This run uses the ASAP7 PDK with modified .lib files. The gates' delay, capacitance and power values were changed, so the results differ from those of the original ASAP7. The other PDK files (.lef, .gds, wire RC) are unchanged.

[config.mk]
export PLATFORM = asap7
export DESIGN_NAME = code_rom
export DESIGN_NICKNAME = d
export VERILOG_FILES = /design/src/rtl/code_pkg.sv /design/src/rtl/code_rom.sv
export SDC_FILE = /design/constraint.sdc
export NUM_CORES = 1
export LEC_CHECK = 0
export BC_NLDM_LIB_FILES = /design/modified/asap7sc7p5t_AO_RVT_FF_nldm_211120.lib /design/modified/asap7sc7p5t_INVBUF_RVT_FF_nldm_220122.lib /design/modified/asap7sc7p5t_OA_RVT_FF_nldm_211120.lib /design/modified/asap7sc7p5t_SIMPLE_RVT_FF_nldm_211120.lib /design/modified/asap7sc7p5t_SEQ_RVT_FF_nldm_220123.lib
export BUFFER_PORTS_ARGS = -buffer_cell BUFx3_ASAP7_75t_R
export CAP_MARGIN = 25
export CORE_AREA = 1 1 5.1 5.3
export CORNER = BC
export DETAILED_ROUTE_END_ITERATION = 10
export DIE_AREA = 0 0 6.1 6.3
export PLACE_DENSITY = 0.32
export SLEW_MARGIN = 0
export SYNTH_ARGS = -nofsm -noshare
export SYNTH_HDL_FRONTEND = slang
export SYNTH_SLANG_ARGS = --single-unit
[constraint.sdc]
# times in ps, capacitances in fF
create_clock -name vclk -period 95
set_input_delay 9.5 -clock vclk [all_inputs]
set_output_delay 9.5 -clock vclk [all_outputs]
set_load 5 [all_outputs]
[src/rtl/code_pkg.sv]
// Shared definitions for the code sequence checker: state encoding, digit type
// and the code table shared with the display-side digit lookup.
package code_pkg;

    typedef logic [3:0] digit_t;

    typedef enum logic [1:0] {
        ST_IDLE  = 2'd0,
        ST_CHECK = 2'd1,
        ST_DONE  = 2'd2,
        ST_FAIL  = 2'd3
    } state_t;

    localparam int SEQ_LEN_MAX = 15;

    // Entry 15 is never addressed by a sequence; it repeats A so the table is a full 16 entries.
    localparam digit_t CODE_TABLE [SEQ_LEN_MAX+1] = '{
        4'hA, 4'hA, 4'hC, 4'h0, 4'hF, 4'hF, 4'hE, 4'hA,
        4'h1, 4'h5, 4'hA, 4'h9, 4'h0, 4'h0, 4'hD, 4'hA
    };

    function automatic digit_t code_digit(input logic [3:0] index);
        return CODE_TABLE[index];
    endfunction

endpackage

[src/rtl/code_rom.sv]
// Combinational code table lookup, addressed by the current match position.
module code_rom
    import code_pkg::*;
(
    input  logic [3:0] index,
    output digit_t     digit
);

    assign digit = code_digit(index);

endmodule

[asap7_excerpts/config.mk]
# From asap7/config.mk (excerpt)
# The design's config.mk overrides what is set with ?=.
export DONT_USE_CELLS          = *x1p*_ASAP7* *xp*_ASAP7*
export DONT_USE_CELLS          += SDF* ICG*
export IO_PLACER_H             ?= M4
export IO_PLACER_V             ?= M5
export PLACE_DENSITY ?= 0.60
export MIN_ROUTING_LAYER       ?= M2
export MIN_CLK_ROUTING_LAYER   ?= M4
export MAX_ROUTING_LAYER       ?= M7
[asap7_excerpts/tech.lef]
# From asap7/lef/asap7_tech_1x_201209.lef (excerpt)
LAYER M1
  TYPE ROUTING ;
  DIRECTION VERTICAL ;
  PITCH 0.036 ;
  WIDTH 0.018 ;
END M1
LAYER M2
  TYPE ROUTING ;
  DIRECTION HORIZONTAL ;
  WIDTH 0.018 ;
  PITCH 0.045 0.036 ;
END M2
LAYER M3
  TYPE ROUTING ;
  DIRECTION VERTICAL ;
  PITCH 0.036 ;
  WIDTH 0.018 ;
END M3
LAYER M4
  TYPE ROUTING ;
  DIRECTION HORIZONTAL ;
  PITCH 0.048 ;
  WIDTH 0.024 ;
END M4
LAYER M5
  TYPE ROUTING ;
  DIRECTION VERTICAL ;
  PITCH 0.048 ;
  WIDTH 0.024 ;
END M5
LAYER M6
  TYPE ROUTING ;
  DIRECTION HORIZONTAL ;
  PITCH 0.064 ;
  WIDTH 0.032 ;
END M6
LAYER M7
  TYPE ROUTING ;
  DIRECTION VERTICAL ;
  PITCH 0.064 ;
  WIDTH 0.032 ;
  TYPE ROUTING ;
  DIRECTION VERTICAL ;
END M7
# From asap7/lef/asap7sc7p5t_28_R_1x_220121a.lef (excerpt)
SITE asap7sc7p5t
  CLASS CORE ;
  SIZE 0.054 BY 0.270 ;
END asap7sc7p5t
[asap7_excerpts/setRC.tcl]
# From asap7/setRC.tcl (excerpt)
# kohm/um and fF/um, for estimates until the routed wires are extracted.
set_layer_rc -layer M2 -resistance 4.62311E-02 -capacitance 1.84542E-01
set_layer_rc -layer M3 -resistance 3.63251E-02 -capacitance 1.53955E-01
set_layer_rc -layer M4 -resistance 2.03083E-02 -capacitance 1.89434E-01
set_layer_rc -layer M5 -resistance 1.93005E-02 -capacitance 1.71593E-01
set_layer_rc -layer M6 -resistance 1.18619E-02 -capacitance 1.76146E-01
set_layer_rc -layer M7 -resistance 1.25311E-02 -capacitance 1.47030E-01
set_wire_rc -signal -resistance 3.23151E-02 -capacitance 1.73323E-01
set_wire_rc -clock -resistance 5.13971E-02 -capacitance 1.44549E-01
[asap7_excerpts/modified/cells.lib]
/* modified .lib: these are not the original PDK's values */
/* An excerpt, not the whole library; the values are the modified ones that the flow read. It holds,
   for a selection of cell families, the type with the most total area after synthesis of run 1.
   Some cells of the worst setup path after synthesis of run 1 are included. Delay tables are given
   for some arcs of that path, cut to the rows and columns near its slews and loads. Where several
   tables fit an arc's edges, the slowest sets its delay; tables that set no delay on this path are
   left out. Further tables are examples, with their first few index points only. Units and nominal
   conditions, the same in each file, are given once. Everything else is left out. */
/* /design/modified/asap7sc7p5t_AO_RVT_FF_nldm_211120.lib (modified) */
library (asap7sc7p5t_AO_RVT_FF_nldm_211120) {
  delay_model : table_lookup;
  capacitive_load_unit (1,ff);
  leakage_power_unit : "1pW";
  time_unit : "1ps";
  voltage_unit : "1V";
  input_threshold_pct_fall : 50;
  input_threshold_pct_rise : 50;
  nom_voltage : 0.77;
  output_threshold_pct_fall : 50;
  output_threshold_pct_rise : 50;
  slew_lower_threshold_pct_fall : 10;
  slew_lower_threshold_pct_rise : 10;
  slew_upper_threshold_pct_fall : 90;
  slew_upper_threshold_pct_rise : 90;
  lu_table_template (delay_template_7x7_x1) {
    variable_1 : input_net_transition;
    variable_2 : total_output_net_capacitance;
  }
  power_lut_template (power_template_7x7_x1) {
    variable_1 : input_transition_time;
    variable_2 : total_output_net_capacitance;
  }
  cell (AO21x1_ASAP7_75t_R) {
    area : 0.08748;
    leakage_power () {
      value : 63.1516;
    }
    pin (Y) {
      direction : output;
      function : "(A1 * A2) + (B)";
      timing () {
        related_pin : "A1";
        timing_sense : positive_unate;
        timing_type : combinational;
        cell_rise (delay_template_7x7_x1) {
          index_1 ("5, 10, 20");
          index_2 ("0.72, 1.44");
          values ( \
            "14.2744, 16.9077", \
            "15.2908, 17.9284", \
            "16.9736, 19.6594" \
          );
        }
      }
      internal_power () {
        related_pin : "B";
        when : "(!A1 * !A2)";
        rise_power (power_template_7x7_x1) {
          index_1 ("5, 10");
          index_2 ("0.72, 1.44, 2.88");
          values ( \
            "0.0635271, 0.0665157, 0.0691075", \
            "0.0604768, 0.062936, 0.0656186" \
          );
        }
      }
    }
    pin (A1) {
      direction : input;
      capacitance : 0.477406;
      rise_capacitance : 0.477406;
      fall_capacitance : 0.47093;
    }
    pin (A2) {
      direction : input;
      capacitance : 0.488313;
      rise_capacitance : 0.488313;
      fall_capacitance : 0.488181;
    }
    pin (B) {
      direction : input;
      capacitance : 0.488537;
      rise_capacitance : 0.48265;
      fall_capacitance : 0.488537;
    }
  }
}
/* /design/modified/asap7sc7p5t_INVBUF_RVT_FF_nldm_220122.lib (modified) */
library (asap7sc7p5t_INVBUF_RVT_FF_nldm_211120) {
  lu_table_template (delay_template_7x7_x1) {
    variable_1 : input_net_transition;
    variable_2 : total_output_net_capacitance;
  }
  power_lut_template (power_template_7x7_x1) {
    variable_1 : input_transition_time;
    variable_2 : total_output_net_capacitance;
  }
  cell (BUFx2_ASAP7_75t_R) {
    area : 0.0729;
    leakage_power () {
      value : 45.2289;
    }
    pin (Y) {
      direction : output;
      function : "A";
      timing () {
        related_pin : "A";
        timing_sense : positive_unate;
        timing_type : combinational;
        cell_rise (delay_template_7x7_x1) {
          index_1 ("5, 10, 20");
          index_2 ("1.44, 2.88, 5.76");
          values ( \
            "15.0146, 17.7206, 22.5189", \
            "16.8187, 19.5178, 24.319", \
            "20.016, 22.6982, 27.4873" \
          );
        }
      }
    }
    pin (A) {
      direction : input;
      capacitance : 0.542419;
      rise_capacitance : 0.542419;
      fall_capacitance : 0.542104;
    }
  }
  cell (INVx1_ASAP7_75t_R) {
    area : 0.04374;
    leakage_power () {
      value : 33.9208;
    }
    pin (Y) {
      direction : output;
      function : "!A";
      timing () {
        related_pin : "A";
        timing_sense : negative_unate;
        timing_type : combinational;
        cell_fall (delay_template_7x7_x1) {
          index_1 ("5, 10, 20");
          index_2 ("0.72, 1.44, 2.88");
          values ( \
            "5.11598, 6.95288, 10.605", \
            "6.44237, 8.65101, 12.393", \
            "8.11113, 11.0746, 15.6512" \
          );
        }
      }
      internal_power () {
        related_pin : "A";
        rise_power (power_template_7x7_x1) {
          index_1 ("5, 10");
          index_2 ("0.72, 1.44");
          values ( \
            "0.151431, 0.15596", \
            "0.145802, 0.148527" \
          );
        }
      }
    }
    pin (A) {
      direction : input;
      capacitance : 0.581159;
      rise_capacitance : 0.581126;
      fall_capacitance : 0.581159;
    }
  }
}
/* /design/modified/asap7sc7p5t_OA_RVT_FF_nldm_211120.lib (modified) */
library (asap7sc7p5t_OA_RVT_FF_nldm_211120) {
  lu_table_template (delay_template_7x7_x1) {
    variable_1 : input_net_transition;
    variable_2 : total_output_net_capacitance;
  }
  cell (OA211x2_ASAP7_75t_R) {
    area : 0.11664;
    leakage_power () {
      value : 74.7116;
    }
    pin (Y) {
      direction : output;
      function : "(A1 * B * C) + (A2 * B * C)";
      timing () {
        related_pin : "C";
        timing_sense : positive_unate;
        timing_type : combinational;
        when : "(A1 * A2 * B)";
        cell_fall (delay_template_7x7_x1) {
          index_1 ("5, 10");
          index_2 ("1.44, 2.88");
          values ( \
            "29.5866, 32.7524", \
            "31.251, 34.4312" \
          );
        }
      }
    }
    pin (A1) {
      direction : input;
      capacitance : 0.443756;
      rise_capacitance : 0.440044;
      fall_capacitance : 0.443756;
    }
    pin (A2) {
      direction : input;
      capacitance : 0.467744;
      rise_capacitance : 0.467455;
      fall_capacitance : 0.467744;
    }
    pin (B) {
      direction : input;
      capacitance : 0.358354;
      rise_capacitance : 0.358354;
      fall_capacitance : 0.352839;
    }
    pin (C) {
      direction : input;
      capacitance : 0.366754;
      rise_capacitance : 0.366754;
      fall_capacitance : 0.360096;
    }
  }
}
/* /design/modified/asap7sc7p5t_SIMPLE_RVT_FF_nldm_211120.lib (modified) */
library (asap7sc7p5t_SIMPLE_RVT_FF_nldm_250407) {
  lu_table_template (delay_template_7x7) {
    variable_1 : input_net_transition;
    variable_2 : total_output_net_capacitance;
  }
  power_lut_template (power_template_7x7) {
    variable_1 : input_transition_time;
    variable_2 : total_output_net_capacitance;
  }
  cell (AND2x2_ASAP7_75t_R) {
    area : 0.08748;
    cell_leakage_power : 55.7476;
    leakage_power () {
      value : 55.7476;
    }
    pin (Y) {
      direction : output;
      function : "(A * B)";
      timing () {
        related_pin : "A";
        timing_sense : positive_unate;
        timing_type : combinational;
        cell_rise (delay_template_7x7) {
          index_1 ("5, 10");
          index_2 ("1.44, 2.88");
          values ( \
            "16.2724, 19.0587", \
            "17.3585, 20.1422" \
          );
        }
      }
      internal_power () {
        related_pin : "B";
        rise_power (power_template_7x7) {
          index_1 ("5, 10");
          index_2 ("1.44, 2.88");
          values ( \
            "0.386908, 0.399828", \
            "0.381057, 0.392351" \
          );
        }
      }
    }
    pin (A) {
      direction : input;
      capacitance : 0.593803;
      rise_capacitance : 0.593803;
      fall_capacitance : 0.581948;
    }
    pin (B) {
      direction : input;
      capacitance : 0.605862;
      rise_capacitance : 0.604946;
      fall_capacitance : 0.605862;
    }
  }
  cell (NOR2x2_ASAP7_75t_R) {
    area : 0.1458;
    cell_leakage_power : 86.2434;
    leakage_power () {
      value : 86.2434;
    }
    pin (Y) {
      direction : output;
      function : "(!A * !B)";
      timing () {
        related_pin : "A";
        timing_sense : negative_unate;
        timing_type : combinational;
        cell_rise (delay_template_7x7) {
          index_1 ("5, 10");
          index_2 ("1.44, 2.88");
          values ( \
            "12.3618, 15.8518", \
            "14.537, 18.1485" \
          );
        }
      }
    }
    pin (A) {
      direction : input;
      capacitance : 1.70773;
      rise_capacitance : 1.65141;
      fall_capacitance : 1.70773;
    }
    pin (B) {
      direction : input;
      capacitance : 1.80353;
      rise_capacitance : 1.80353;
      fall_capacitance : 1.80011;
    }
  }
  cell (OR3x2_ASAP7_75t_R) {
    area : 0.10206;
    cell_leakage_power : 95.0347;
    leakage_power () {
      value : 95.0347;
    }
    pin (Y) {
      direction : output;
      function : "(A) + (B) + (C)";
      timing () {
        related_pin : "A";
        timing_sense : positive_unate;
        timing_type : combinational;
        cell_fall (delay_template_7x7) {
          index_1 ("10, 20");
          index_2 ("2.88, 5.76, 11.52");
          values ( \
            "46.7498, 54.9788, 68.7806", \
            "51.6991, 59.9148, 73.702" \
          );
        }
      }
    }
    pin (A) {
      direction : input;
      capacitance : 0.752757;
      rise_capacitance : 0.752757;
      fall_capacitance : 0.751566;
    }
    pin (B) {
      direction : input;
      capacitance : 0.705104;
      rise_capacitance : 0.691486;
      fall_capacitance : 0.705104;
    }
    pin (C) {
      direction : input;
      capacitance : 0.739919;
      rise_capacitance : 0.724923;
      fall_capacitance : 0.739919;
    }
  }
}
(results with the modified .lib)
The excerpt's cells in the synthesized netlist of run 1

Instances and area:

| cell type       | count | area of all instances (µm²) |
|---|---|---|
| AND2x2          | 3     | 0.262 |
| AO21x1          | 2     | 0.175 |
| INVx1           | 4     | 0.175 |
| BUFx2           | 2     | 0.146 |
| NOR2x2          | 1     | 0.146 |
| OA211x2         | 1     | 0.117 |
| OR3x2           | 1     | 0.102 |
| other types (6) | 6     | 0.729 |
| total           | 20    | 1.852 |

Slew, load and delay along the worst setup path after synthesis of run 1

OpenSTA, ideal clock, no wires.

Path type: input to output
Arrival at the input port: 9.5 ps

Arcs:

| cell type | timing arc | edges        | input transition (ps) | fanout | load capacitance (fF) | arc delay (ps) |
|---|---|---|---|---|---|---|
| INVx1     | A to Y     | rise to fall | 0.0                   | 3      | 1.63                  | 5.7 |
| OA211x2   | C to Y     | fall to fall | 9.4                   | 1      | 0.75                  | 29.5 |
| OR3x2     | A to Y     | fall to fall | 10.4                  | 1      | 5.00                  | 53.0 |

Arrival time: 97.7 ps
Data required time: 85.5 ps
Setup slack: -12.2 ps

(results with the modified .lib)
==> flow_metrics.py, run 1 <==
metrics = {
    "yosys": {
        "yosysMostFrequentCell": "INVx1",
        "yosysWarnings": 1,
        "syn_avg_cell_area_um2": 0.0926,
        "netlist_instances": 20,
        "netlist_area_um2": 1.85,
        "synth_commonest_cells": "INVx1 (4), AND2x2 (3), AO21x1 (2), BUFx2 (2)",
        "synth_top_cell_by_area": "AND2x2",
        "synth_area_leaders": "AND2x2 (14%), AO21x1 (9.4%), INVx1 (9.4%)",
        "syn_nets": 24,
        "ys_seq_area_share_pct": 0,
        "yosys.area.top_type_share_pct": 14.2,
        "synth.distinct_cells": 13,
    },
    "die": {
        "io_pins": 8,
        "die-area_um2": 38.4,
        "die_h_um": 6.30,
        "core-area_um2": 16.4,
        "die-width_um": 6.10,
        "initial_core_util_pct": 11.3,
        "fp-row-count": 15,
    },
    "outcome": {
        "outcome": "finished with violations",
        "violations": "negative setup slack",
    },
    "worst_setup_path": {
        "worstSetupPathType": "in -> out",
        "crit_fanout": 4,
        "arrival_ps": 118,
        "required_ps": 86,
        "worstSetupEndpointType": "output port",
        "crit_slowest_cell": "OR3x2",
        "worst_setup_path_start_kind": "input port",
        "slowest_delay_ps": 44,
        "path_cells": "BUFx12f -> INVx8 -> OA211x2 -> OR3x2 -> BUFx6f",
    },
    "final_layout": {
        "fin_area_um2": 5.21,
        "n_antenna_cell": 0,
        "synthToLayoutAreaGrowth_pct": 181,
        "drive_gt1_share_pct": 80.0,
        "regArea_um2": 0,
        "num-fill-cells": 84,
        "n_sequential_cell": 0,
        "clock_buffers": 0,
        "fin_nets": 41,
        "finalCoreUtilization_pct": 31.7,
    },
    "timing": {
        "hold_viol": 0,
        "finalCritPeriodShare_pct": 134,
        "worst_pin_slew_ps": 21.2,
        "setup_violations": 4,
        "period_minus_slack_ps": 128,
        "drv_slew": 0,
        "finalSetupTns_ps": -116,
        "slew-limit-headroom_pct": 93.4,
        "whs_ps": 73.4,
        "rsz0062_at_grt": "yes",
        "layout_setup_ws_ps": -32.8,
        "max_freq_ghz": 7.83,
    },
    "power_and_ir_drop": {
        "p_sw_uw": 28.8,
        "p_leak_nw": 2.19,
        "peakVddDrop_mv": 2.03,
        "p_int_uw": 34.6,
        "powerDensity_nw_per_um2": 12200,
        "swShare_pct": 45.4,
        "comb_power_share_pct": 100.0,
        "clock_power_share_pct": 0,
        "power_frac_seq_pct": 0,
    },
    "global_route": {
        "grt_pass1_vias": 245,
        "globalRouteTotalUtil_pct": 1.83,
        "grt_max_degree": 6,
        "overflow": 0,
        "grt_first_pass_wirelength_um": 94,
    },
    "worst_hold_path": {
        "min_path_cells": 3,
        "holdPathEnd": "digit[1]",
        "min-delay-start": "index[2]",
        "hold_class": "in -> out",
    },
    "routing": {
        "antenna_left": 0,
        "avgRoutedWirePerCell_um": 0.877,
        "vias": 253,
        "dr.pass1.iters": 4,
        "routed_wirelength_um": 57,
        "vias_per_cell": 3.89,
        "drc": 0,
        "drtIter0Drc": 1,
    },
    "run": {
        "maxCapViolCount": 0,
    },
    "placed_design": {
        "hpwl_um": 44.2,
        "place.gp.congestion": 0.457,
        "place_area_um2": 3.98,
        "portBuffers": 8,
    },
}
==> stage by stage <==
stage / std cells / power [mW] / setup WS, ps
floorplan: 20 / 0.0250 / -7.34
detailed placement: 62 / 0.0471 / -39.5
CTS: 65 / 0.0635 / -30.8
finish: 65 / 0.0634 / -32.8
global route: 65 / 0.0652 / -33.8
global placement: 62 / 0.0472 / -39.5
==> cells by family after synthesis <==
logic type | after synthesis | share of synthesized area, %
buffers and inverters | 6 | 17.3
AOI/OAI and AO/OA | 6 | 37.8
and+or+nand+nor | 8 | 44.9
==> per-layer routing <==
layer	track usage, %	wire length, um	share of wire, %
M4	0.344	4	7.0
M2	3.36	17	30
M3	3.99	27	47
M6	0	0	0
M7	0	0	0
M5	1.09	7	12
==> layout by cell type (no fill, tap or decap) <==
master   netlist  final
AND2x4         0      1
AND4x2         1      1
BUFx12f        0      3
INVx2          0      1
AND2x2         3      2
NOR2x2         1      1
AO221x2        1      1
OA211x2        1      1
BUFx4f         0      1
OR3x2          1      1
INVx1          4      2
AND4x1         1      1
BUFx6f         0      7
AO221x1        1      1
OA21x2         1      1
BUFx3          0      6
AO21x1         2      2
INVx8          0      1
OR4x1          1      1
==> power by group through the flow <==
stage	registers, mW	logic [mW]	clock network (mW)
floorplan	0	0.0250	0
global placement	0	0.0472	0
detailed placement	0	0.0471	0
CTS	0	0.0635	0
global route	0	0.0652	0
finish	0	0.0634	0
==> how the worst max path moves through the flow <==
stage	startpoint	to	slack, ps	depth (start not counted)
floorplan	index[2]	digit[0]	-7	3
global placement	index[2]	digit[0]	-40	5
detailed placement	index[2]	digit[0]	-40	5
CTS	index[3]	digit[0]	-31	5
global route	index[2]	digit[0]	-34	5
finish	index[2]	digit[0]	-33	5
==> layout make-up <==
| class | count | area (um2) | area share, % |
|---|---|---|---|
| inverter | 4 | 0.292 | 5.60 |
| tap | 30 | 0.875 | 16.8 |
| timing repair buffer | 17 | 2.45 | 47.1 |
| multi-input combinational | 14 | 1.59 | 30.5 |
==> worst max-delay path: cells and delay by family <==
family / cells / cell delay, ps
simple gates: 1 / 44
buf+inv: 3 / 37
compound gates: 1 / 26
==> timing repair <==
action	4_1_cts	5_1_grt
endpoints found under the setup margin	4	4
resized for setup	19	0
setup buffers	3	0
hold buffers	0	0
pin swaps	8	3
(Power assumes the default switching activity.)
==> inputs of run 2 (changes only) <==
--- a/config.mk
+++ b/config.mk
@@ -12,7 +12,6 @@
 export CORNER = BC
 export DETAILED_ROUTE_END_ITERATION = 10
 export DIE_AREA = 0 0 6.1 6.3
-export PLACE_DENSITY = 0.32
 export SLEW_MARGIN = 0
 export SYNTH_ARGS = -nofsm -noshare
 export SYNTH_HDL_FRONTEND = slang
==> constraint.sdc (replaced) <==
# times in ps, capacitances in fF
create_clock -name vclk -period 155
set_input_delay 15.5 -clock vclk [all_inputs]
set_output_delay 15.5 -clock vclk [all_outputs]
set_load 5 [all_outputs]
(results with the modified .lib)
==> flow_metrics.py, run 2 (synthesis gave the netlist of run 1 again) <==
metrics = {
    "die": {
        "core-area_um2": 16.4,
        "fp-row-count": 15,
        "die-width_um": 6.10,
        "die_h_um": 6.30,
        "io_pins": 8,
        "die-area_um2": 38.4,
        "initial_core_util_pct": 11.3,
    },
    "routing": {
        "dr.pass1.iters": 3,
        "antenna_left": 0,
        "drtIter0Drc": 9,
        "drc": 0,
        "routed_wirelength_um": 46,
        "avgRoutedWirePerCell_um": 0.793,
        "vias_per_cell": 3.64,
        "vias": 211,
    },
    "final_layout": {
        "n_sequential_cell": 0,
        "final_common_cell": "BUFx3",
        "final_cell_mix": "BUFx3 (10), INVx1 (4), AND2x2 (3)",
        "drive_gt1_share_pct": 67.9,
        "n_antenna_cell": 0,
        "synthToLayoutAreaGrowth_pct": 86.6,
        "regArea_um2": 0,
        "fin_nets": 34,
        "final_cells": 58,
        "clock_buffers": 0,
        "num-fill-cells": 85,
    },
    "placed_design": {
        "post-place-ws_ps": 7.00,
        "portBuffers": 8,
        "place.gp.congestion": 0.457,
        "hpwl_um": 41.3,
        "placed_cells": 58,
    },
    "timing": {
        "rsz0062_at_grt": "no",
        "worst_pin_slew_ps": 21.5,
        "drv_slew": 0,
        "period_minus_slack_ps": 148,
        "layout_setup_ws_ps": 7.16,
        "slew-limit-headroom_pct": 93.3,
        "whs_ps": 92.7,
        "finalSetupTns_ps": 0,
        "finalCritPeriodShare_pct": 95.4,
        "max_freq_ghz": 6.76,
        "hold_viol": 0,
        "setup_violations": 0,
    },
    "worst_setup_path": {
        "path_cells": "BUFx3 -> NOR2x2 -> AND2x2 -> OR3x2 -> BUFx3",
        "slowest_delay_ps": 41,
        "crit_fanout": 7,
        "worst_setup_path_start_kind": "input port",
        "crit_slowest_cell": "OR3x2",
        "required_ps": 140,
        "worstSetupEndpointType": "output port",
        "worstSetupPathType": "in -> out",
        "cp_common_cell": "BUFx3",
        "arrival_ps": 132,
    },
    "global_route": {
        "globalRouteTotalUtil_pct": 1.46,
        "grt_max_degree": 8,
        "grt_pass1_vias": 219,
        "overflow": 0,
        "grt_first_pass_wirelength_um": 79,
    },
    "clocking": {
        "ctsHoldBuffers": 0,
        "cts_setup_buffers": 0,
        "postCtsResizedCells": 0,
    },
    "power_and_ir_drop": {
        "peakVddDrop_mv": 0.871,
        "p_sw_uw": 14.4,
        "clock_power_share_pct": 0,
        "powerDensity_nw_per_um2": 7130,
        "p_int_uw": 10.3,
        "swShare_pct": 58.4,
        "power_uw": 24.6,
        "comb_power_share_pct": 100.0,
        "p_leak_nw": 1.20,
        "power_frac_seq_pct": 0,
    },
    "run": {
        "maxCapViolCount": 0,
    },
    "outcome": {
        "outcome": "finished, final reports clean",
    },
    "worst_hold_path": {
        "hold_class": "in -> out",
    },
}
==> run 2: cell types whose count changed in the layout (fill, tap and decap cells not counted) <==
cell and delta:
AND2x4 -1, BUFx4f -1, INVx1 +2, BUFx3 +4, BUFx6f -7, BUFx12f -3, INVx8 -1, INVx2 -1
AND2x2 +1
==> run 2: power groups by stage <==
stage | Clock [mW] | Combinational, mW | Sequential, mW
floorplan | 0 | 0.0149 | 0
global placement | 0 | 0.0248 | 0
detailed placement | 0 | 0.0248 | 0
CTS | 0 | 0.0249 | 0
global route | 0 | 0.0258 | 0
finish | 0 | 0.0246 | 0
==> run 2: layout make-up <==
type               count  area (um2)  share of cell area [%]
multi-input cells     14        1.53                    44.3
repair buffers        10       0.875                    25.3
well taps             30       0.875                    25.3
inverters              4       0.175                    5.06
==> run 2: metrics by stage <==
stage               instance area [um2]  utilization (%)
global placement                   3.46             21.1
global route                       3.46             21.1
CTS                                3.46             21.1
detailed placement                 3.46             21.1
finish                             3.46             21.1
floorplan                          1.85                -
==> run 2: path summary, 6_finish.rpt <==
check | from | endpoint | depth (start not counted)
max | index[3] | digit[0] | 5
min | index[3] | digit[3] | 4
==> run 2: worst max-delay path: cells and delay by family <==
family,cells,cell delay [ps]
buf+inv,2,39
simple gates,3,76
==> run 2: metal layers <==
layer	vias up	GRT usage (%)	wire length (um)
M1	88	-	-
M2	105	3.26	16
M3	13	3.01	23
M4	5	0.115	3
M5	0	0.653	3
M6	0	0	0
M7	-	0	0
==> inputs of run 3 (changes only) <==
--- a/config.mk
+++ b/config.mk
@@ -5,6 +5,7 @@
 export SDC_FILE = /design/constraint.sdc
 export NUM_CORES = 1
 export LEC_CHECK = 0
+export ABC_AREA = 1
 export BC_NLDM_LIB_FILES = /design/modified/asap7sc7p5t_AO_RVT_FF_nldm_211120.lib /design/modified/asap7sc7p5t_INVBUF_RVT_FF_nldm_220122.lib /design/modified/asap7sc7p5t_OA_RVT_FF_nldm_211120.lib /design/modified/asap7sc7p5t_SIMPLE_RVT_FF_nldm_211120.lib /design/modified/asap7sc7p5t_SEQ_RVT_FF_nldm_220123.lib
 export BUFFER_PORTS_ARGS = -buffer_cell BUFx3_ASAP7_75t_R
 export CAP_MARGIN = 25
(results with the modified .lib)
==> flow_metrics.py, run 3 <==
metrics = {
    "timing": {
        "hold_viol": 0,
        "period_minus_slack_ps": 118,
        "slew-limit-headroom_pct": 93.7,
        "worst_pin_slew_ps": 20.1,
        "finalSetupTns_ps": 0,
        "rsz0062_at_grt": "no",
        "max_freq_ghz": 8.45,
        "drv_slew": 0,
        "setup_violations": 0,
        "finalCritPeriodShare_pct": 76.4,
    },
    "yosys": {
        "synth_area_leaders": "AOI21x1 (22%), AND2x2 (21%), AO21x1 (13%)",
        "synth_top_cell_by_area": "AOI21x1",
        "yosys.area.top_type_share_pct": 22.4,
        "ys_seq_area_share_pct": 0,
        "synth_commonest_cells": "AND2x2 (5), AOI21x1 (4), AO21x1 (3), INVx2 (3), OAI21x1 (2)",
        "netlist_instances": 21,
        "syn_avg_cell_area_um2": 0.0993,
        "netlist_area_um2": 2.09,
        "synth.distinct_cells": 9,
        "yosysWarnings": 1,
        "yosysMostFrequentCell": "AND2x2",
        "syn_nets": 25,
    },
    "final_layout": {
        "final_common_cell": "BUFx3",
        "final_cell_mix": "BUFx3 (8), AND2x2 (5), AOI21x1 (4)",
        "finalCoreUtilization_pct": 21.4,
        "n_antenna_cell": 0,
        "synthToLayoutAreaGrowth_pct": 68.5,
        "clock_buffers": 0,
        "regArea_um2": 0,
        "multiInputGateArea_um2": 1.72,
        "n_sequential_cell": 0,
        "fin_nets": 34,
        "num-fill-cells": 91,
        "drive_gt1_share_pct": 60.7,
    },
    "global_route": {
        "grt_max_degree": 9,
        "overflow": 0,
        "grt_pass1_vias": 182,
        "grt_first_pass_wirelength_um": 66,
        "globalRouteTotalUtil_pct": 1.23,
    },
    "die": {
        "core-area_um2": 16.4,
        "die_h_um": 6.30,
        "die-width_um": 6.10,
        "die-area_um2": 38.4,
        "io_pins": 8,
        "fp-row-count": 15,
        "initial_core_util_pct": 12.7,
    },
    "routing": {
        "vias": 191,
        "drc": 0,
        "vias_per_cell": 3.29,
        "wl_m2_um": 14,
        "routed_wirelength_um": 38,
        "antenna_left": 0,
        "avgRoutedWirePerCell_um": 0.655,
        "wl_m4_um": 3,
        "dr.pass1.iters": 1,
        "drtIter0Drc": 0,
        "wl_m3_um": 18,
    },
    "worst_setup_path": {
        "endpoint": "digit[1]",
        "worst_setup_path_start_kind": "input port",
        "arrival_ps": 103,
        "worstSetupPathType": "in -> out",
        "crit_start": "index[3]",
        "required_ps": 140,
        "worstSetupEndpointType": "output port",
        "crit_fanout": 5,
    },
    "clocking": {
        "ctsHoldBuffers": 0,
        "cts_setup_buffers": 0,
        "postCtsResizedCells": 0,
    },
    "worst_hold_path": {
        "hold_class": "in -> out",
    },
    "placed_design": {
        "place.gp.congestion": 0.457,
        "portBuffers": 8,
        "hpwl_um": 35.6,
    },
    "power_and_ir_drop": {
        "peakVddDrop_mv": 0.980,
        "p_leak_nw": 1.28,
        "powerDensity_nw_per_um2": 7440,
        "power_uw": 26.1,
    },
    "run": {
        "maxCapViolCount": 0,
    },
    "outcome": {
        "outcome": "finished, final reports clean",
    },
}
==> run 3: cell count changes after synthesis, moves of 2 or more <==
cell / delta
AND2x2: +2
AOI21x1: +4
BUFx2: -2
INVx1: -3
INVx2: +3
OAI21x1: +2
==> run 3: per-stage QoR <==
stage,cells,area [um2],hold WS (ps),setup slack (ps)
global placement,58,3.51,69.2,37.1
finish,58,3.51,69.1,36.7
CTS,58,3.51,69.4,36.5
floorplan,21,2.08,45.7,64.0
global route,58,3.51,70.5,34.4
detailed placement,58,3.51,69.3,36.7
==> run 3: critical path, stage by stage <==
cell	delay [ps]
BUFx3	14
INVx2	11
AO21x1	23
XOR2x1	18
BUFx3	20
==> run 3: where the power goes <==
part,switching (mW),total (mW),internal [mW]
Clock,0,0,0
Combinational,0.0161,0.0261,0.0101
Sequential,0,0,0
==> run 3: routing by layer <==
metal	vias to the layer above	GRT usage (%)	part of all wire [%]
M1	80	-	-
M2	99	2.64	37
M3	8	2.60	47
M4	4	0.459	7.9
M5	0	0.218	2.6
M6	0	0	0
M7	-	0	0
==> run 3: cell type report <==
| type | count | share of cell area (%) |
|---|---|---|
| Inverter | 4 | 6.22 |
| Multi-Input combinational cell | 16 | 49.0 |
| Timing Repair Buffer | 8 | 19.9 |
| Tap cell | 30 | 24.9 |
==> run 3: how the worst min path moves through the flow <==
stage	start	endpoint	slack, ps	cells past startpoint
floorplan	index[2]	digit[0]	46	1
global placement	index[2]	digit[0]	69	3
detailed placement	index[2]	digit[0]	69	3
CTS	index[2]	digit[0]	69	3
global route	index[2]	digit[0]	70	3
finish	index[2]	digit[0]	69	3
==> run 3: cell families after synthesis <==
group / Yosys count / synth area share (%)
buffers and inverters: 5 / 17.5
xor gates and xnor gates: 1 / 8.39
AOI/OAI and AO/OA: 9 / 46.2
and+or+nand+nor: 6 / 28.0
